This run uses the ASAP7 PDK with modified .lib files. The gates' delay, capacitance and power values were changed, so the results differ from those of the original ASAP7. The other PDK files (.lef, .gds, wire RC) are unchanged.

**config.mk**
```make
export PLATFORM = asap7
export DESIGN_NAME = calc_control
export DESIGN_NICKNAME = d
export VERILOG_FILES = /design/src/rtl/calc_control.sv
export SDC_FILE = /design/constraint.sdc
export NUM_CORES = 1
export LEC_CHECK = 0
export ABC_CLOCK_PERIOD_IN_PS = 320
export BUFFER_PORTS_ARGS = -buffer_cell BUFx4_ASAP7_75t_R
export CORE_MARGIN = 3
export CORE_UTILIZATION = 41
export CORNER = TC
export DETAILED_ROUTE_END_ITERATION = 8
export GPL_TIMING_DRIVEN = 0
export HOLD_SLACK_MARGIN = 2.0
export MAX_ROUTING_LAYER = M5
export PLACE_DENSITY = 0.73
export SKIP_CTS_REPAIR_TIMING = 1
export SLEW_MARGIN = 0
export SYNTH_ARGS = -nofsm -noshare
export SYNTH_HDL_FRONTEND = slang
export SYNTH_SLANG_ARGS = --single-unit
export TC_NLDM_LIB_FILES = /design/modified/asap7sc7p5t_AO_RVT_TT_nldm_211120.lib /design/modified/asap7sc7p5t_INVBUF_RVT_TT_nldm_220122.lib /design/modified/asap7sc7p5t_OA_RVT_TT_nldm_211120.lib /design/modified/asap7sc7p5t_SIMPLE_RVT_TT_nldm_211120.lib /design/modified/asap7sc7p5t_SEQ_RVT_TT_nldm_220123.lib
```
**constraint.sdc**
```tcl
# times in ps, capacitances in fF
create_clock -name clk -period 320 [get_ports clk]
set_clock_uncertainty 20 [all_clocks]
set_input_delay 16 -clock clk [delete_from_list [all_inputs] [get_ports clk]]
set_output_delay 16 -clock clk [all_outputs]
set_load 0.5 [all_outputs]
```
**src/rtl/calc_control.sv**
```systemverilog
// Operation sequencer driving registerX/Y/Z op codes and the ALU select.
// All outputs are registered from the next state so they change only on posedge clk.
module calc_control #(
   parameter int CODE_W = 4,
   parameter int AMT_W  = 2
) (
   input  logic              clk,
   input  logic              rst,
   input  logic              start,
   input  logic [2:0]        op,
   input  logic [AMT_W-1:0]  amt,
   output logic [CODE_W-1:0] Tx,
   output logic [CODE_W-1:0] Ty,
   output logic [CODE_W-1:0] Tz,
   output logic [1:0]        alu_sel,
   output logic              busy,
   output logic              done,
   output logic              err
);

   localparam logic [CODE_W-1:0] HOLD   = CODE_W'(0);
   localparam logic [CODE_W-1:0] LOAD   = CODE_W'(1);
   localparam logic [CODE_W-1:0] SHIFTR = CODE_W'(2);
   localparam logic [CODE_W-1:0] SHIFTL = CODE_W'(3);
   localparam logic [CODE_W-1:0] CLEAR  = CODE_W'(4);

   typedef enum logic [2:0] {
      IDLE, LDX, EXEC, WRZ, SHIFT, CLR, DONE
   } state_t;

   state_t           state, state_n;
   logic [2:0]       op_q, op_n;
   logic [AMT_W-1:0] cnt, cnt_n;

   always_comb begin
      state_n = state;
      op_n    = op_q;
      cnt_n   = cnt;
      case (state)
         IDLE: if (start) begin
            op_n  = op;
            cnt_n = amt;
            case (op)
               3'd0, 3'd1, 3'd2, 3'd3: state_n = LDX;
               3'd4, 3'd5:             state_n = SHIFT;
               3'd6:                   state_n = CLR;
               default:                state_n = DONE;
            endcase
         end
         LDX:   state_n = EXEC;
         EXEC:  state_n = WRZ;
         WRZ:   state_n = DONE;
         SHIFT: if (cnt == '0) state_n = DONE;
                else cnt_n = cnt - AMT_W'(1);
         CLR:   state_n = DONE;
         DONE:  state_n = IDLE;
         default: state_n = IDLE;
      endcase
   end

   // Outputs are decoded from state_n/op_n so they line up with the state register.
   always_ff @(posedge clk) begin
      if (rst) begin
         state   <= IDLE;
         op_q    <= '0;
         cnt     <= '0;
         Tx      <= HOLD;
         Ty      <= HOLD;
         Tz      <= HOLD;
         alu_sel <= '0;
         busy    <= 1'b0;
         done    <= 1'b0;
         err     <= 1'b0;
      end else begin
         state   <= state_n;
         op_q    <= op_n;
         cnt     <= cnt_n;
         Tx      <= HOLD;
         Ty      <= HOLD;
         Tz      <= HOLD;
         alu_sel <= '0;
         busy    <= (state_n != IDLE);
         done    <= (state_n == DONE);
         err     <= (state_n == DONE) && (op_n == 3'd7);
         case (state_n)
            LDX:   Tx <= LOAD;
            EXEC: begin
               Ty      <= LOAD;
               alu_sel <= op_n[1:0];
            end
            WRZ:   Tz <= LOAD;
            SHIFT: Tz <= op_n[0] ? SHIFTL : SHIFTR;
            CLR: begin
               Tx <= CLEAR;
               Ty <= CLEAR;
               Tz <= CLEAR;
            end
            default: ;
         endcase
      end
   end

endmodule

```
**asap7_excerpts/config.mk**
```make
# Excerpt of asap7/config.mk
# A value set with ?= is a default, which the design's own settings replace.
export DONT_USE_CELLS          = *x1p*_ASAP7* *xp*_ASAP7*
export DONT_USE_CELLS          += SDF* ICG*
export PLACE_DENSITY ?= 0.60
export MIN_ROUTING_LAYER       ?= M2
export MIN_CLK_ROUTING_LAYER   ?= M4
export MAX_ROUTING_LAYER       ?= M7
```
**asap7_excerpts/tech.lef**
```lef
# Excerpt of asap7/lef/asap7_tech_1x_201209.lef
LAYER M1
  TYPE ROUTING ;
  DIRECTION VERTICAL ;
  PITCH 0.036 ;
  WIDTH 0.018 ;
END M1
LAYER M2
  TYPE ROUTING ;
  DIRECTION HORIZONTAL ;
  WIDTH 0.018 ;
  PITCH 0.045 0.036 ;
END M2
LAYER M3
  TYPE ROUTING ;
  DIRECTION VERTICAL ;
  PITCH 0.036 ;
  WIDTH 0.018 ;
END M3
LAYER M4
  TYPE ROUTING ;
  DIRECTION HORIZONTAL ;
  PITCH 0.048 ;
  WIDTH 0.024 ;
END M4
LAYER M5
  TYPE ROUTING ;
  DIRECTION VERTICAL ;
  PITCH 0.048 ;
  WIDTH 0.024 ;
END M5
LAYER M6
  TYPE ROUTING ;
  DIRECTION HORIZONTAL ;
  PITCH 0.064 ;
  WIDTH 0.032 ;
END M6
LAYER M7
  TYPE ROUTING ;
  DIRECTION VERTICAL ;
  PITCH 0.064 ;
  WIDTH 0.032 ;
  TYPE ROUTING ;
  DIRECTION VERTICAL ;
END M7
# Excerpt of asap7/lef/asap7sc7p5t_28_R_1x_220121a.lef
SITE asap7sc7p5t
  CLASS CORE ;
  SIZE 0.054 BY 0.270 ;
END asap7sc7p5t
```
**asap7_excerpts/setRC.tcl**
```tcl
# Excerpt of asap7/setRC.tcl
# kohm/um and fF/um, for estimates until the routed wires are extracted.
set_layer_rc -layer M2 -resistance 4.62311E-02 -capacitance 1.84542E-01
set_layer_rc -layer M3 -resistance 3.63251E-02 -capacitance 1.53955E-01
set_layer_rc -layer M4 -resistance 2.03083E-02 -capacitance 1.89434E-01
set_layer_rc -layer M5 -resistance 1.93005E-02 -capacitance 1.71593E-01
set_layer_rc -layer M6 -resistance 1.18619E-02 -capacitance 1.76146E-01
set_layer_rc -layer M7 -resistance 1.25311E-02 -capacitance 1.47030E-01
set_wire_rc -signal -resistance 3.23151E-02 -capacitance 1.73323E-01
set_wire_rc -clock -resistance 5.13971E-02 -capacitance 1.44549E-01
```
**asap7_excerpts/modified/cells.lib**
```liberty
/* modified .lib: these are not the original PDK's values */
/* Excerpt of the modified library that the flow read. Cells: for some kinds of gate, the type with
   the most total area after synthesis of run 1. It also covers part of the worst setup path after
   layout of run 1. Some of that path's arcs have their delay table, with only the index points near
   the path's slews and loads. Where several tables fit an arc's edges, the slowest sets its delay;
   tables that set no delay on this path are left out. The other tables are samples, cut to their
   first index points. Units and nominal conditions, the same in each file, are given once.
   Everything else is left out. */
/* /design/modified/asap7sc7p5t_AO_RVT_TT_nldm_211120.lib (modified) */
library (asap7sc7p5t_AO_RVT_TT_nldm_211120) {
  delay_model : table_lookup;
  capacitive_load_unit (1,ff);
  leakage_power_unit : "1pW";
  time_unit : "1ps";
  voltage_unit : "1V";
  input_threshold_pct_fall : 50;
  input_threshold_pct_rise : 50;
  nom_voltage : 0.7;
  output_threshold_pct_fall : 50;
  output_threshold_pct_rise : 50;
  slew_lower_threshold_pct_fall : 10;
  slew_lower_threshold_pct_rise : 10;
  slew_upper_threshold_pct_fall : 90;
  slew_upper_threshold_pct_rise : 90;
  lu_table_template (delay_template_7x7_x1) {
    variable_1 : input_net_transition;
    variable_2 : total_output_net_capacitance;
  }
  cell (AO21x1_ASAP7_75t_R) {
    area : 0.08748;
    pin (Y) {
      direction : output;
      function : "(A1 * A2) + (B)";
      timing () {
        related_pin : "A2";
        timing_sense : positive_unate;
        timing_type : combinational;
        cell_rise (delay_template_7x7_x1) {
          index_1 ("10, 20, 40");
          index_2 ("2.88, 5.76");
          values ( \
            "32.0513, 45.4061", \
            "35.4243, 48.7663", \
            "40.3566, 53.7892" \
          );
        }
      }
    }
    pin (A1) {
      direction : input;
      capacitance : 0.611627;
      rise_capacitance : 0.611627;
      fall_capacitance : 0.602227;
    }
    pin (A2) {
      direction : input;
      capacitance : 0.627022;
      rise_capacitance : 0.627022;
      fall_capacitance : 0.626571;
    }
    pin (B) {
      direction : input;
      capacitance : 0.627811;
      rise_capacitance : 0.620961;
      fall_capacitance : 0.627811;
    }
  }
  cell (AO31x2_ASAP7_75t_R) {
    area : 0.23328;
    leakage_power () {
      value : 234.141;
    }
    pin (Y) {
      direction : output;
      function : "(A1 * A2 * A3) + (B)";
      timing () {
        related_pin : "B";
        timing_sense : positive_unate;
        timing_type : combinational;
        when : "(A1 * A2 * !A3)";
        cell_rise (delay_template_7x7_x1) {
          index_1 ("20, 40");
          index_2 ("1.44, 2.88, 5.76");
          values ( \
            "32.4302, 37.0709, 44.8553", \
            "39.7607, 44.4716, 52.2987" \
          );
        }
      }
    }
    pin (A1) {
      direction : input;
      capacitance : 1.21832;
      rise_capacitance : 1.20503;
      fall_capacitance : 1.21832;
    }
    pin (A2) {
      direction : input;
      capacitance : 1.13403;
      rise_capacitance : 1.13403;
      fall_capacitance : 1.13189;
    }
    pin (A3) {
      direction : input;
      capacitance : 1.12272;
      rise_capacitance : 1.12272;
      fall_capacitance : 1.11959;
    }
    pin (B) {
      direction : input;
      capacitance : 1.00295;
      rise_capacitance : 1.00295;
      fall_capacitance : 1.0016;
    }
  }
}
/* /design/modified/asap7sc7p5t_INVBUF_RVT_TT_nldm_220122.lib (modified) */
library (asap7sc7p5t_INVBUF_RVT_TT_nldm_211120) {
  lu_table_template (delay_template_7x7_x1) {
    variable_1 : input_net_transition;
    variable_2 : total_output_net_capacitance;
  }
  power_lut_template (power_template_7x7_x1) {
    variable_1 : input_transition_time;
    variable_2 : total_output_net_capacitance;
  }
  cell (BUFx2_ASAP7_75t_R) {
    area : 0.0729;
    leakage_power () {
      value : 167.804;
    }
    pin (Y) {
      direction : output;
      function : "A";
      timing () {
        related_pin : "A";
        timing_sense : positive_unate;
        timing_type : combinational;
        cell_rise (delay_template_7x7_x1) {
          index_1 ("5, 10");
          index_2 ("1.44, 2.88, 5.76");
          values ( \
            "13.7113, 16.3958, 21.2332", \
            "15.1506, 17.7786, 22.7047" \
          );
        }
      }
    }
    pin (A) {
      direction : input;
      capacitance : 0.683877;
      rise_capacitance : 0.683877;
      fall_capacitance : 0.683814;
    }
  }
  cell (INVx1_ASAP7_75t_R) {
    area : 0.04374;
    leakage_power () {
      value : 77.2498;
    }
    pin (Y) {
      direction : output;
      function : "!A";
      timing () {
        related_pin : "A";
        timing_sense : negative_unate;
        timing_type : combinational;
        cell_rise (delay_template_7x7_x1) {
          index_1 ("40, 80");
          index_2 ("1.44, 2.88");
          values ( \
            "22.7685, 31.0597", \
            "30.9356, 42.6148" \
          );
        }
      }
      internal_power () {
        related_pin : "A";
        rise_power (power_template_7x7_x1) {
          index_1 ("5, 10");
          index_2 ("0.72, 1.44, 2.88");
          values ( \
            "0.217621, 0.223315, 0.227162", \
            "0.208064, 0.213436, 0.215081" \
          );
        }
      }
    }
    pin (A) {
      direction : input;
      capacitance : 0.607529;
      rise_capacitance : 0.607529;
      fall_capacitance : 0.607254;
    }
  }
}
/* /design/modified/asap7sc7p5t_OA_RVT_TT_nldm_211120.lib (modified) */
library (asap7sc7p5t_OA_RVT_TT_nldm_211120) {
  lu_table_template (delay_template_7x7_x1) {
    variable_1 : input_net_transition;
    variable_2 : total_output_net_capacitance;
  }
  cell (OA21x2_ASAP7_75t_R) {
    area : 0.10206;
    leakage_power () {
      value : 254.285;
    }
    pin (Y) {
      direction : output;
      function : "(A1 * B) + (A2 * B)";
      timing () {
        related_pin : "A1";
        timing_sense : positive_unate;
        timing_type : combinational;
        cell_rise (delay_template_7x7_x1) {
          index_1 ("5, 10, 20");
          index_2 ("1.44, 2.88, 5.76");
          values ( \
            "24.6108, 28.9139, 36.3824", \
            "26.3854, 30.6855, 38.1448", \
            "30.2478, 34.4826, 41.955" \
          );
        }
      }
    }
    pin (A1) {
      direction : input;
      capacitance : 0.693355;
      rise_capacitance : 0.683931;
      fall_capacitance : 0.693355;
    }
    pin (A2) {
      direction : input;
      capacitance : 0.731114;
      rise_capacitance : 0.729905;
      fall_capacitance : 0.731114;
    }
    pin (B) {
      direction : input;
      capacitance : 0.715817;
      rise_capacitance : 0.715817;
      fall_capacitance : 0.706389;
    }
  }
}
/* /design/modified/asap7sc7p5t_SIMPLE_RVT_TT_nldm_211120.lib (modified) */
library (asap7sc7p5t_SIMPLE_RVT_TT_nldm_211120) {
  lu_table_template (delay_template_7x7_x1) {
    variable_1 : input_net_transition;
    variable_2 : total_output_net_capacitance;
  }
  power_lut_template (power_template_7x7_x1) {
    variable_1 : input_transition_time;
    variable_2 : total_output_net_capacitance;
  }
  cell (AND2x2_ASAP7_75t_R) {
    area : 0.08748;
    leakage_power () {
      value : 164.765;
    }
    pin (Y) {
      direction : output;
      function : "(A * B)";
      internal_power () {
        related_pin : "B";
        rise_power (power_template_7x7_x1) {
          index_1 ("5, 10");
          index_2 ("1.44, 2.88, 5.76");
          values ( \
            "0.245136, 0.256234, 0.267597", \
            "0.240401, 0.251377, 0.263001" \
          );
        }
      }
    }
    pin (A) {
      direction : input;
      capacitance : 0.492993;
      rise_capacitance : 0.492993;
      fall_capacitance : 0.479505;
    }
    pin (B) {
      direction : input;
      capacitance : 0.536848;
      rise_capacitance : 0.536546;
      fall_capacitance : 0.536848;
    }
  }
  cell (AND5x2_ASAP7_75t_R) {
    area : 0.2916;
    pin (Y) {
      direction : output;
      function : "(A * B * C * D * E)";
      timing () {
        related_pin : "C";
        timing_sense : positive_unate;
        timing_type : combinational;
        cell_rise (delay_template_7x7_x1) {
          index_1 ("40, 80, 160");
          index_2 ("5.76, 11.52");
          values ( \
            "51.7252, 64.0626", \
            "57.4547, 70.0671", \
            "65.631, 78.356" \
          );
        }
      }
    }
    pin (A) {
      direction : input;
      capacitance : 1.01736;
      rise_capacitance : 1.01139;
      fall_capacitance : 1.01736;
    }
    pin (B) {
      direction : input;
      capacitance : 0.96795;
      rise_capacitance : 0.96795;
      fall_capacitance : 0.933128;
    }
    pin (C) {
      direction : input;
      capacitance : 0.997374;
      rise_capacitance : 0.997374;
      fall_capacitance : 0.96188;
    }
    pin (D) {
      direction : input;
      capacitance : 0.96657;
      rise_capacitance : 0.96657;
      fall_capacitance : 0.924814;
    }
    pin (E) {
      direction : input;
      capacitance : 0.953633;
      rise_capacitance : 0.953633;
      fall_capacitance : 0.91351;
    }
  }
  cell (NAND2x1_ASAP7_75t_R) {
    area : 0.08748;
    leakage_power () {
      value : 124.993;
    }
    pin (Y) {
      direction : output;
      function : "(!A) + (!B)";
      timing () {
        related_pin : "A";
        timing_sense : negative_unate;
        timing_type : combinational;
        cell_rise (delay_template_7x7_x1) {
          index_1 ("5, 10, 20");
          index_2 ("0.72, 1.44");
          values ( \
            "9.54693, 12.274", \
            "11.1251, 13.9417", \
            "14.4906, 17.2541" \
          );
        }
      }
    }
    pin (A) {
      direction : input;
      capacitance : 0.950576;
      rise_capacitance : 0.950576;
      fall_capacitance : 0.915812;
    }
    pin (B) {
      direction : input;
      capacitance : 0.950718;
      rise_capacitance : 0.949289;
      fall_capacitance : 0.950718;
    }
  }
  cell (NOR2x1_ASAP7_75t_R) {
    area : 0.08748;
    leakage_power () {
      value : 84.5247;
    }
    pin (Y) {
      direction : output;
      function : "(!A * !B)";
      timing () {
        related_pin : "A";
        timing_sense : negative_unate;
        timing_type : combinational;
        cell_rise (delay_template_7x7_x1) {
          index_1 ("5, 10, 20");
          index_2 ("0.72, 1.44");
          values ( \
            "11.7751, 15.3347", \
            "13.6828, 17.2705", \
            "16.7116, 20.7038" \
          );
        }
      }
    }
    pin (A) {
      direction : input;
      capacitance : 1.27173;
      rise_capacitance : 1.22395;
      fall_capacitance : 1.27173;
    }
    pin (B) {
      direction : input;
      capacitance : 1.29182;
      rise_capacitance : 1.29182;
      fall_capacitance : 1.28868;
    }
  }
  cell (OR2x2_ASAP7_75t_R) {
    area : 0.08748;
    leakage_power () {
      value : 186.231;
    }
    pin (Y) {
      direction : output;
      function : "(A) + (B)";
      timing () {
        related_pin : "A";
        timing_sense : positive_unate;
        timing_type : combinational;
        cell_rise (delay_template_7x7_x1) {
          index_1 ("5, 10, 20");
          index_2 ("1.44, 2.88");
          values ( \
            "16.4473, 19.4463", \
            "18.0155, 21.0287", \
            "21.0089, 23.9833" \
          );
        }
      }
    }
    pin (A) {
      direction : input;
      capacitance : 0.46618;
      rise_capacitance : 0.455821;
      fall_capacitance : 0.46618;
    }
    pin (B) {
      direction : input;
      capacitance : 0.479103;
      rise_capacitance : 0.479103;
      fall_capacitance : 0.477994;
    }
  }
  cell (TIELOx1_ASAP7_75t_R) {
    area : 0.04374;
    leakage_power () {
      value : 1.6887;
    }
    pin (L) {
      direction : output;
      function : "0";
    }
  }
}
/* /design/modified/asap7sc7p5t_SEQ_RVT_TT_nldm_220123.lib (modified) */
library (asap7sc7p5t_SEQ_RVT_TT_nldm_220123) {
  lu_table_template (delay_template_7x7) {
    variable_1 : input_net_transition;
    variable_2 : total_output_net_capacitance;
  }
  power_lut_template (passive_power_template_7x1) {
    variable_1 : input_transition_time;
  }
  cell (DFFHQNx1_ASAP7_75t_R) {
    area : 0.2916;
    leakage_power () {
      value : 323.929;
    }
    pin (QN) {
      direction : output;
      function : "IQN";
      timing () {
        related_pin : "CLK";
        timing_sense : non_unate;
        timing_type : rising_edge;
        cell_fall (delay_template_7x7) {
          index_1 ("20, 40");
          index_2 ("1.44, 2.88, 5.76");
          values ( \
            "46.7371, 53.7216, 64.1626", \
            "51.4659, 58.449, 68.8918" \
          );
        }
      }
    }
    pin (CLK) {
      direction : input;
      capacitance : 0.441504;
      rise_capacitance : 0.441254;
      fall_capacitance : 0.441504;
      internal_power () {
        when : "(!D * !QN)";
        fall_power (passive_power_template_7x1) {
          index_1 ("5, 10");
          values ( \
            "0.711558, 0.707302" \
          );
        }
      }
    }
    pin (D) {
      direction : input;
      capacitance : 0.519704;
      rise_capacitance : 0.519704;
      fall_capacitance : 0.516807;
    }
    ff (IQN,IQNN) {
      clocked_on : "CLK";
      next_state : "!D";
    }
  }
}
```
Results with the modified .lib:
# The excerpt's cells in the synthesized netlist of run 1
# synth_cells_by_type
lib_cell,n,total_area_um2
DFFHQNx1,20,5.832
INVx1,20,0.875
AND2x2,7,0.612
OA21x2,6,0.612
BUFx2,6,0.437
NAND2x1,5,0.437
OR2x2,4,0.350
AND5x2,1,0.292
NOR2x1,3,0.262
AO31x2,1,0.233
AO21x1,2,0.175
TIELOx1,1,0.044
other types (14),28,3.003
all cells,104,13.166

# Cell delays on the worst setup path of the routed design of run 1
# Extracted parasitics: loads include the wires, and delays are computed at the effective capacitance, not at the whole load.
# layout_path_start
kind,flip-flop to flip-flop
launch_clk_at_ps,35.8
# layout_arcs
lib_cell,pins,edge_in_out,wire_delay_in_ps,in_slew_ps,load_cap_fF,cell_delay_ps,t_out_ps
DFFHQNx1,CLK -> QN,rise -> fall,0.0,23.5,5.48,63.3,99.1
INVx1,A -> Y,fall -> rise,1.4,45.6,2.37,29.5,129.9
AO31x2,B -> Y,rise -> rise,0.1,35.2,1.81,39.2,169.3
AO21x1,A2 -> Y,rise -> rise,0.1,18.0,3.99,39.8,209.1
AND5x2,C -> Y,rise -> rise,0.3,46.4,0.82,42.0,251.4
# layout_path_end
arrival_ps,251.5
t_required_ps,325.5
setup_slack_ps,74.0

Results with the modified .lib:
==> reports/metrics.yaml, run 1 <==
yosys:
  cell_count_after_synthesis: 104
  adder_and_majority_gate_portion_of_the_synthesized_area: 0
  synth.avg_cell_area_um2: 0.127
  synth_comb_area_leader: "simple AND/OR/NAND/NOR gates"
  synth_compound_area_frac: 0.176
  synth.yosys.warnings: 1
  post_synth_and_or_nand_nor_area_fraction: 0.255
  post_synth_instance_area_um2: 13.2
  synth_sequential_area_ratio: 0.443
  postSynthRegisterBits: 20
  synth_cell_type_count: 26
  synth_xor_xnor_area_share: 0
setup_path:
  critical_path.startpoint_type: "flip-flop"
  crit_path_max_incr_delay_ps: 63
  critical-path-slowest-cell: "DFFHQNx1"
  r2r_end: "err"
  critical_path_class: "flip-flop to flip-flop"
  cp.required_ps: 325
  setup.reg_to_reg.worst_slack_ps: 74
  ff2ff_path_depth: 4
  worst_path_dominant_cell_family: "compound AO/OA/AOI/OAI gates"
  critPathCaptureType: "flip-flop"
  worstPathCellList: "INVx1, AO31x2, AO21x1, AND5x2"
  reg2reg_from: "state[0]"
  timing.critical_path.buf_inv: 1
  critical_path_peak_fanout: 7
  worst-endpoint-arrival_ps: 251
clock_network:
  cts.reportedPaths.clkPinSlew_ps: 23
  cts-buffers-inserted: 3
  clk-insertion-delay-late_ps: 36
  htree_num_levels: 1
  cts_sink_cnt: 20
  tritoncts: "done"
  maximum_buffer_depth_of_the_clock_tree: 2
  clock-root-buffer: "BUFx2"
global_routing:
  grt_pass1_wl_um: 402
  global_route.overflow_total: 0
  track_usage: 0.0304
  grt_pass1_vias: 829
  pin_count_of_the_biggest_net_entering_global_routing: 11
drt:
  overall_via_count_from_detail_route: 876
  drtPass1Iterations: 2
  postRouteWirelength_um: 244
  dr.first_iter.drc_count: 19
  wl_m3_um: 104
  route.detailed.vias_per_inst: 5.01
  detail_route.wl_per_cell_um: 1.39
  wirelength_m2_um: 97
  drc: 0
  ant_nets: 0
  wl_m4_um: 33
finish:
  area_growth_pct: 29.3
  final_instance_area_um2: 17.0
  finalNetCount: 145
  fraction_of_final_layout_cells_with_drive_strength_greater_than_1: 0.444
  num_antenna_cells: 0
power:
  sequentialPowerShare: 0.522
  proportion_of_total_power_due_to_net_switching: 0.269
  total_leakage_power_nw: 20.0
  pwr-share-comb: 0.344
  pwr-share-clk: 0.134
  power_density_of_the_placed_cells_nw_per_um2: 13200
  irDropWorstVdd_mv: 7.36
  p_int_w: 0.000164
  reported_net_switching_power_w: 0.0000604
placement:
  place.port_buffers: 19
  preCtsSetupSlack_ps: 74.6
  routabilityCongestion: 0.484
  hpwl_um: 211
  post_dp_cell_area_um2: 16.4
floorplan:
  initial_standard_cell_utilization_of_the_core: 0.434
  die_y_um: 11.7
  design.portCount: 25
  die_area_um2: 136
  floorplan.core_area_um2: 30.3
  row_count: 20
  dieWidth_um: 11.7
timing:
  fin_setup_tns_ps: 0
  slew_headroom: 0.803
  rsz_0062_raised_after_global_routing: "false"
  maxClockFrequency_mhz: 4060
  worst-slew-pin-transition_ps: 62.9
  post-route-period-util: 0.769
  maxSlewViolCount: 0
  post-route-min-period_ps: 246
  hold_viol: 0
  postLayoutSetupSlackWorst_ps: 74.0
  final-setup-viol-count: 0
hold_path:
  min_delay_startpoint: "op[2]"
  worst_hold_path_type: "input pin to flip-flop"
  worstHoldPathCells: 2
  hold_path_end: "op_q[2]"
run_status:
  status: "complete, no violations"
job:
  drv_cap: 0
## area by class of cell
class / instances / area, µm²
plain buffers: 8 / 0.671
clock buffers: 3 / 0.219
fillers: 163 / 13.3
inverters: 21 / 0.948
multi-input cells: 54 / 5.67
flip-flops and latches: 20 / 5.83
well taps: 40 / 1.17
tie cells: 5 / 0.219
repair buffers: 24 / 2.30
## state kept, by name, indices dropped and copies added, names as in the netlist
name     cells
done         1
Tx           2
Tz           3
state        3
busy         1
op_q         3
Ty           2
err          1
alu_sel      2
cnt          2
## placed cells by master (no fill, tap or decap)
master	count
AO21x1	2
OR3x2	1
NOR2x1	3
OR2x2	4
BUFx2	14
OA21x2	6
INVx1	20
OA211x2	3
INVx3	1
AND3x1	7
AND2x2	7
AOI21x1	2
BUFx4	19
OA31x2	1
AO31x2	1
AOI22x1	1
BUFx6f	1
TIELOx1	5
AO32x1	2
BUFx3	1
OR4x1	1
NAND2x1	5
OR3x1	2
AND4x1	4
OAI21x1	1
DFFHQNx1	20
AND5x2	1
## cells by family after synthesis
logic type	Yosys count
AO/OA/AOI/OAI	19
buffers and inverters	29
flip-flops	20
other	1
AND/OR/NAND/NOR	35
## synthesized netlist by cell type
master	n	area, µm²
AND2x2	7	0.612
OR3x1	2	0.175
OA21x2	6	0.612
TIELOx1	1	0.0437
OAI21x1	1	0.117
BUFx2	6	0.437
INVx1	20	0.875
NAND2x1	5	0.437
OA31x2	1	0.219
AO32x1	2	0.233
OR2x2	4	0.350
BUFx6f	1	0.146
INVx3	1	0.0729
AOI21x1	2	0.233
AOI22x1	1	0.146
OR4x1	1	0.102
OR3x2	1	0.102
AO21x1	2	0.175
AND5x2	1	0.292
NOR2x1	3	0.262
DFFHQNx1	20	5.83
AND3x1	7	0.612
AND4x1	4	0.408
OA211x2	3	0.350
AO31x2	1	0.233
BUFx3	1	0.0875
## power groups by stage
stage	Combinational, W	Sequential [W]	Clock, W
floorplan	0.0000616	0.000120	0
global placement	0.0000761	0.000121	0
detailed placement	0.0000767	0.000121	0
CTS	0.0000769	0.000117	0.0000310
global route	0.0000816	0.000118	0.0000333
finish	0.0000773	0.000117	0.0000301
## metal layers
layer / track usage / up-vias / share of wire
M7: - / - / 0
M6: - / 0 / 0
M5: 0.00649 / 0 / 0.033
M4: 0.0181 / 14 / 0.14
M3: 0.0416 / 40 / 0.43
M2: 0.0487 / 431 / 0.40
M1: - / 391 / -
## worst max path at each step
stage,startpoint,end,slack [ps],cells past startpoint
finish,state[0],err,74,4
global route,state[0],err,66,4
CTS,state[0],err,74,4
detailed placement,state[0],err,75,4
global placement,state[0],err,74,4
floorplan,state[0],err,89,4
## per-stage QoR
step	util	cells	power (W)	hold WS [ps]
finish	0.562	175	0.000225	3.78
global route	0.562	175	0.000233	3.40
CTS	0.550	170	0.000225	-23.7
detailed placement	0.542	167	0.000198	19.1
global placement	0.542	167	0.000197	18.5
floorplan	-	108	0.000182	-3.49
Power figures use the tool's default switching activity.
==> run 2, diff against run 1 <==
ABC_CLOCK_PERIOD_IN_PS = 220   (was 320)
PLACE_DENSITY = 0.75   (was 0.73)
clock period = 220 ps   (was 320 ps; I/O delays follow)
Results with the modified .lib:
==> run 2 against run 1 <==
Critical endpoint unchanged. Register-to-register slack got worse by 83 ps. Largest power group unchanged. The flow now finishes with violations (setup timing). Global-route usage barely moved. Die area did not move.
==> reports/metrics.yaml, run 2 (synthesized netlist as in run 1, its figures left out) <==
power:
  post-layout-total-power_w: 0.000361  # +61%
  pwr-share-clk: 0.143  # +0.009
  pwr-share-comb: 0.381  # +0.037
  reported_net_switching_power_w: 0.000101  # +67%
  p_int_w: 0.000260  # +59%
  sequentialPowerShare: 0.476  # -0.046
  proportion_of_total_power_due_to_net_switching: 0.279  # +0.00975
  total_leakage_power_nw: 23.0  # +15%
  irDropWorstVdd_mv: 13.1  # +78%
  power_density_of_the_placed_cells_nw_per_um2: 19400  # +47%
setup_path:
  critical_path_class: "flip-flop to flip-flop"
  worst-endpoint-arrival_ps: 236  # -15 ps
  ff2ff_path_depth: 5  # +1
  critPathCaptureType: "flip-flop"
  cp.required_ps: 227  # -98 ps
  critical_path_peak_fanout: 9  # +2
  critical_path.startpoint_type: "flip-flop"
clock_network:
  cts_sink_cnt: 20  # unchanged
  clock-root-buffer: "BUFx2"
  tritoncts: "done"
  htree_num_levels: 1  # unchanged
  clk-insertion-delay-late_ps: 37  # +2 ps
  cts.reportedPaths.clkPinSlew_ps: 27  # +4 ps
  maximum_buffer_depth_of_the_clock_tree: 2  # unchanged
  cts-buffers-inserted: 3  # unchanged
hold_path:
  worstHoldPathCells: 5  # +3
  worst_hold_path_type: "input pin to flip-flop"
drt:
  postRouteWirelength_um: 267  # +9.4%
  drc: 0  # unchanged
  route.detailed.vias_per_inst: 5.14  # +2.7%
  ant_nets: 0  # unchanged
  drtPass1Iterations: 2  # unchanged
  detail_route.wl_per_cell_um: 1.41  # +1.3%
  dr.first_iter.drc_count: 45  # +26
  overall_via_count_from_detail_route: 972  # +11%
floorplan:
  design.portCount: 25  # unchanged
  dieWidth_um: 11.7  # unchanged
  die_y_um: 11.7  # unchanged
  die_area_um2: 136  # unchanged
  row_count: 20  # unchanged
  floorplan.core_area_um2: 30.3  # unchanged
  initial_standard_cell_utilization_of_the_core: 0.434  # unchanged
run_status:
  status: "finished, violations left"
  violated_checks: "setup timing"
finish:
  most-common-layout-cells: "19 x INVx1, 19 x BUFx4, 18 x DFFHQNx1"
  registers_with_the_most_flip_flops: "Tz: 3 flops, op_q: 3 flops, state: 3 flops"
  num_antenna_cells: 0  # unchanged
  fraction_of_final_layout_cells_with_drive_strength_greater_than_1: 0.544  # +0.0992
  seqCellArea_um2: 5.86  # +0.50%
  num-fill-cells: 164  # +0.61%
  final-instance-count-excl-fill: 189  # +8.0%
  finalNetCount: 158  # +9.0%
  multiInputGateArea_um2: 5.93  # +4.6%
  area_growth_pct: 41.1
timing:
  post-route-period-util: 1.04  # +0.271
  final-setup-viol-count: 9  # +9
  rsz_0062_raised_after_global_routing: "true"
  hold_viol: 0  # unchanged
  worst-slew-pin-transition_ps: 50.0  # -12.9 ps
  maxClockFrequency_mhz: 4370  # +7.6%
  slew_headroom: 0.844  # +0.0404
  post-route-min-period_ps: 229  # -17.3 ps
  postLayoutSetupSlackWorst_ps: -8.73  # -82.7 ps
  maxSlewViolCount: 0  # unchanged
global_routing:
  grt.busiest_layer: "M2"
  global_route.usage.m3: 0.0419  # +0.000220
  track_usage: 0.0302  # -0.000255
  global_route.overflow_total: 0  # unchanged
  m4_usage: 0.0211  # +0.00292
  pin_count_of_the_biggest_net_entering_global_routing: 13  # +2
  grt_pass1_vias: 816  # -1.6%
  grt_pass1_wl_um: 402  # unchanged
  m2_usage: 0.0457  # -0.00299
placement:
  place.port_buffers: 19  # unchanged
  hpwl_um: 215  # +1.8%
  preCtsSetupSlack_ps: -19.3  # -93.9 ps
  dp.cells: 167  # unchanged
  routabilityCongestion: 0.488  # +0.83%
job:
  drv_cap: 0  # unchanged
## run 2: stage by stage
step / util / hold slack, ps / cell area, µm² / setup TNS, ps
floorplan: - / -8.49 / 13.4 / -7.32
global placement: 0.546 / 13.5 / 16.5 / -96.6
detailed placement: 0.546 / 14.6 / 16.5 / -105
CTS: 0.555 / -28.9 / 16.8 / -122
global route: 0.613 / 5.06 / 18.6 / -83.7
finish: 0.613 / 5.75 / 18.6 / -36.8
## run 2: routing by layer
metal	wire [µm]	vias up
M1	-	418
M2	99	488
M3	120	51
M4	40	15
M5	6	0
M6	0	0
M7	0	-
## run 2: path summary, 6_finish.rpt
kind                 start         end  slack, ps
setup / recovery  state[2]         err         -9
hold / removal         rst    state[0]          6
setup reg to reg  state[2]         err         -9
hold reg to reg    op_q[1]  alu_sel[1]         44
## run 2: critical path, stage by stage, from the launching register on
cell	delay (ps)
DFFHQNx2	68
INVx4	20
OR3x1	20
BUFx6f	18
OA21x2	35
AND5x2	36
## run 2: final cells by class
type | instances | area share
multi-input combinational | 54 | 0.319
tap | 40 | 0.0628
buffer | 8 | 0.0392
sequential | 20 | 0.316
timing repair buffer | 37 | 0.183
tie | 5 | 0.0118
clock inverter | 1 | 0.00392
clock buffer | 3 | 0.0118
inverter | 21 | 0.0526
## run 2: power groups by stage
stage	Sequential [W]	Combinational (W)	Clock, W
2_1_floorplan	0.000175	0.0000923	0
3_5_place_dp	0.000177	0.000115	0
4_1_cts	0.000171	0.000115	0.0000522
3_3_place_gp	0.000177	0.000113	0
5_1_grt	0.000173	0.000144	0.0000559
6_report	0.000172	0.000137	0.0000518
==> run 3, diff against run 2 <==
CORE_ASPECT_RATIO = 0.9   (was unset)
Results with the modified .lib:
==> run 3 against run 2 <==
The flow still finishes with violations (setup timing). Wire length rose by 9.4%. Setup slack got worse by 0.98 ps. Total power rose by 3.5%. Final cell count rose by 1.1%. Critical path depth fell by 1. Maximum frequency fell by 0.43%. Via count rose by 2.4%. Worst hold slack got worse by 3.5 ps. Register-to-register slack barely moved. Largest cell class unchanged.
==> reports/metrics.yaml, run 3 (synthesized netlist as in run 1, its figures left out) <==
drt:
  drtPass1Iterations: 2  # unchanged
  wl_m4_um: 35  # -13%
  dr.first_iter.drc_count: 1  # -98%
  ant_nets: 0  # unchanged
  postRouteWirelength_um: 292  # +9.4%
  wl_m3_um: 132  # +10%
  detail_route.wl_per_cell_um: 1.53  # +8.2%
  drc: 0  # unchanged
  overall_via_count_from_detail_route: 995  # +2.4%
  route.detailed.vias_per_inst: 5.21  # +1.3%
  wirelength_m2_um: 116  # +17%
setup_path:
  timing.critical_path.buf_inv: 0  # -2
  worst_path_dominant_cell_family: "simple AND/OR/NAND/NOR gates"
  worstPathCellList: "AND4x2, AND3x1, AO21x1, AND5x2"
  critical_path_peak_fanout: 7  # -2
  critical_path_class: "flip-flop to flip-flop"
  critical_path.startpoint_type: "flip-flop"
  worst-endpoint-arrival_ps: 240  # +3 ps
  critPathCaptureType: "flip-flop"
  cp.required_ps: 230  # +2 ps
  crit_path_max_incr_delay_ps: 66  # -2 ps
  critical-path-slowest-cell: "DFFHQNx2"
clock_network:
  maximum_buffer_depth_of_the_clock_tree: 2  # unchanged
  clk-insertion-delay-late_ps: 38  # about the same
  cts.reportedPaths.clkPinSlew_ps: 28  # about the same
  cts-buffers-inserted: 3  # unchanged
  cts_sink_cnt: 20  # unchanged
  htree_num_levels: 1  # unchanged
  tritoncts: "done"
  clock-root-buffer: "BUFx2"
floorplan:
  dieWidth_um: 12.0  # +2.6%
  design.portCount: 25  # unchanged
  initial_standard_cell_utilization_of_the_core: 0.432  # -0.00208
  die_area_um2: 136  # about the same
  floorplan.core_area_um2: 30.5  # +0.48%
  row_count: 19  # -5.0%
  die_y_um: 11.4  # -2.5%
finish:
  most-common-layout-cells: "19 x BUFx4, 18 x DFFHQNx1, 18 x INVx1"
  registers_with_the_most_flip_flops: "Tz: 3 flops, op_q: 3 flops, state: 3 flops"
  num_antenna_cells: 0  # unchanged
  num-fill-cells: 179  # +9.1%
  fraction_of_final_layout_cells_with_drive_strength_greater_than_1: 0.562  # +0.0185
  area_growth_pct: 43.0
  finalNetCount: 162  # +2.5%
  final_common_cell: "BUFx4"
  final_instance_area_um2: 18.8  # +1.3%
timing:
  maxClockFrequency_mhz: 4350  # -0.43%
  maxSlewViolCount: 0  # unchanged
  rsz_0062_raised_after_global_routing: "true"
  post-route-period-util: 1.04  # +0.00446
  hold_viol: 0  # unchanged
  post-route-min-period_ps: 230  # +0.981 ps
  final.hold.worst_slack_ps: 2.27  # -3.48 ps
  final-setup-viol-count: 6  # -3
  worst-slew-pin-transition_ps: 51.4  # +1.40 ps
  slew_headroom: 0.839  # -0.00438
  postLayoutSetupSlackWorst_ps: -9.71  # -0.981 ps
power:
  reported_net_switching_power_w: 0.000105  # +3.8%
  proportion_of_total_power_due_to_net_switching: 0.280  # +0.000826
  pwr-share-comb: 0.403  # +0.022
  total_leakage_power_nw: 23.5  # +2.4%
  p_int_w: 0.000269  # +3.4%
  sequentialPowerShare: 0.459  # -0.017
  power_density_of_the_placed_cells_nw_per_um2: 19900  # +2.2%
  pwr-share-clk: 0.138  # -0.005
  irDropWorstVdd_mv: 4.80  # -63%
global_routing:
  grt_pass1_wl_um: 424  # +5.5%
  track_usage: 0.0316  # +0.00139
  pin_count_of_the_biggest_net_entering_global_routing: 13  # unchanged
  global_route.overflow_total: 0  # unchanged
  grt_pass1_vias: 883  # +8.2%
placement:
  post_dp_cell_area_um2: 16.5  # -0.35%
  routabilityCongestion: 0.504  # +3.1%
  place.port_buffers: 19  # unchanged
  hpwl_um: 218  # +1.5%
run_status:
  violated_checks: "setup timing"
  status: "finished, violations left"
hold_path:
  worst_hold_path_type: "input pin to flip-flop"
job:
  drv_cap: 0  # unchanged
[run 3: changes by cell type in the layout (fill, tap and decap cells not counted)]
| cell | previous run | this run |
|---|---|---|
| INVx2 | 1 | 2 |
| BUFx3 | 10 | 14 |
| AND2x4 | 2 | 1 |
| AND2x2 | 5 | 6 |
| INVx1 | 19 | 18 |
[run 3: power groups by stage]
stage	sequential (W)	combinational (W)	clock (W)
detailed placement	0.000177	0.000115	0
floorplan	0.000175	0.0000923	0
global route	0.000172	0.000157	0.0000554
CTS	0.000171	0.000115	0.0000524
finish	0.000171	0.000151	0.0000517
global placement	0.000177	0.000114	0
[run 3: through the flow]
| stage | setup WS [ps] | cells | setup TNS (ps) | power, W | util |
|---|---|---|---|---|---|
| after floorplan | -6.46 | 108 | -7.32 | 0.000268 | - |
| final | -9.71 | 191 | -34.4 | 0.000374 | 0.618 |
| after global routing | -15.4 | 191 | -68.5 | 0.000385 | 0.618 |
| after detailed placement | -20.6 | 165 | -112 | 0.000292 | 0.541 |
| after global placement | -19.6 | 165 | -102 | 0.000290 | 0.541 |
| after CTS | -18.7 | 169 | -106 | 0.000338 | 0.551 |
[run 3: cell type report]
cell class	count	area (µm²)	area share
Inverter	21	0.991	0.0527
Multi-Input combinational cell	54	5.88	0.312
Buffer	8	0.729	0.0387
Tap cell	38	1.11	0.0589
Sequential cell	20	5.86	0.311
Clock buffer	3	0.219	0.0116
Tie cell	5	0.219	0.0116
Clock inverter	1	0.0729	0.00387
Timing Repair Buffer	41	3.75	0.199
[run 3: worst paths after layout]
check | slack, ps | from | to | cells past startpoint
worst min register to register | 44 | op_q[1] | alu_sel[1] | 2
worst max-delay path | -10 | state[0] | err | 4
worst max register to register | -10 | state[0] | err | 4
worst min-delay path | 2 | op[0] | op_q[0] | 4
[run 3: worst reg2reg max path: cells and delay by family (launching register included)]
| kind | cells | stage delay (ps) |
|---|---|---|
| flip-flops | 1 | 66 |
| AND/OR/NAND/NOR | 3 | 115 |
| AO/OA/AOI/OAI | 1 | 22 |
[run 3: layer usage]
layer  global-route usage  up-vias  share of wire
M5                0.00552        0          0.027
M3                 0.0426       52           0.45
M2                 0.0503      505           0.40
M1                      -      426              -
M4                 0.0202       12           0.12
M7                      -        -              0
M6                      -        0              0
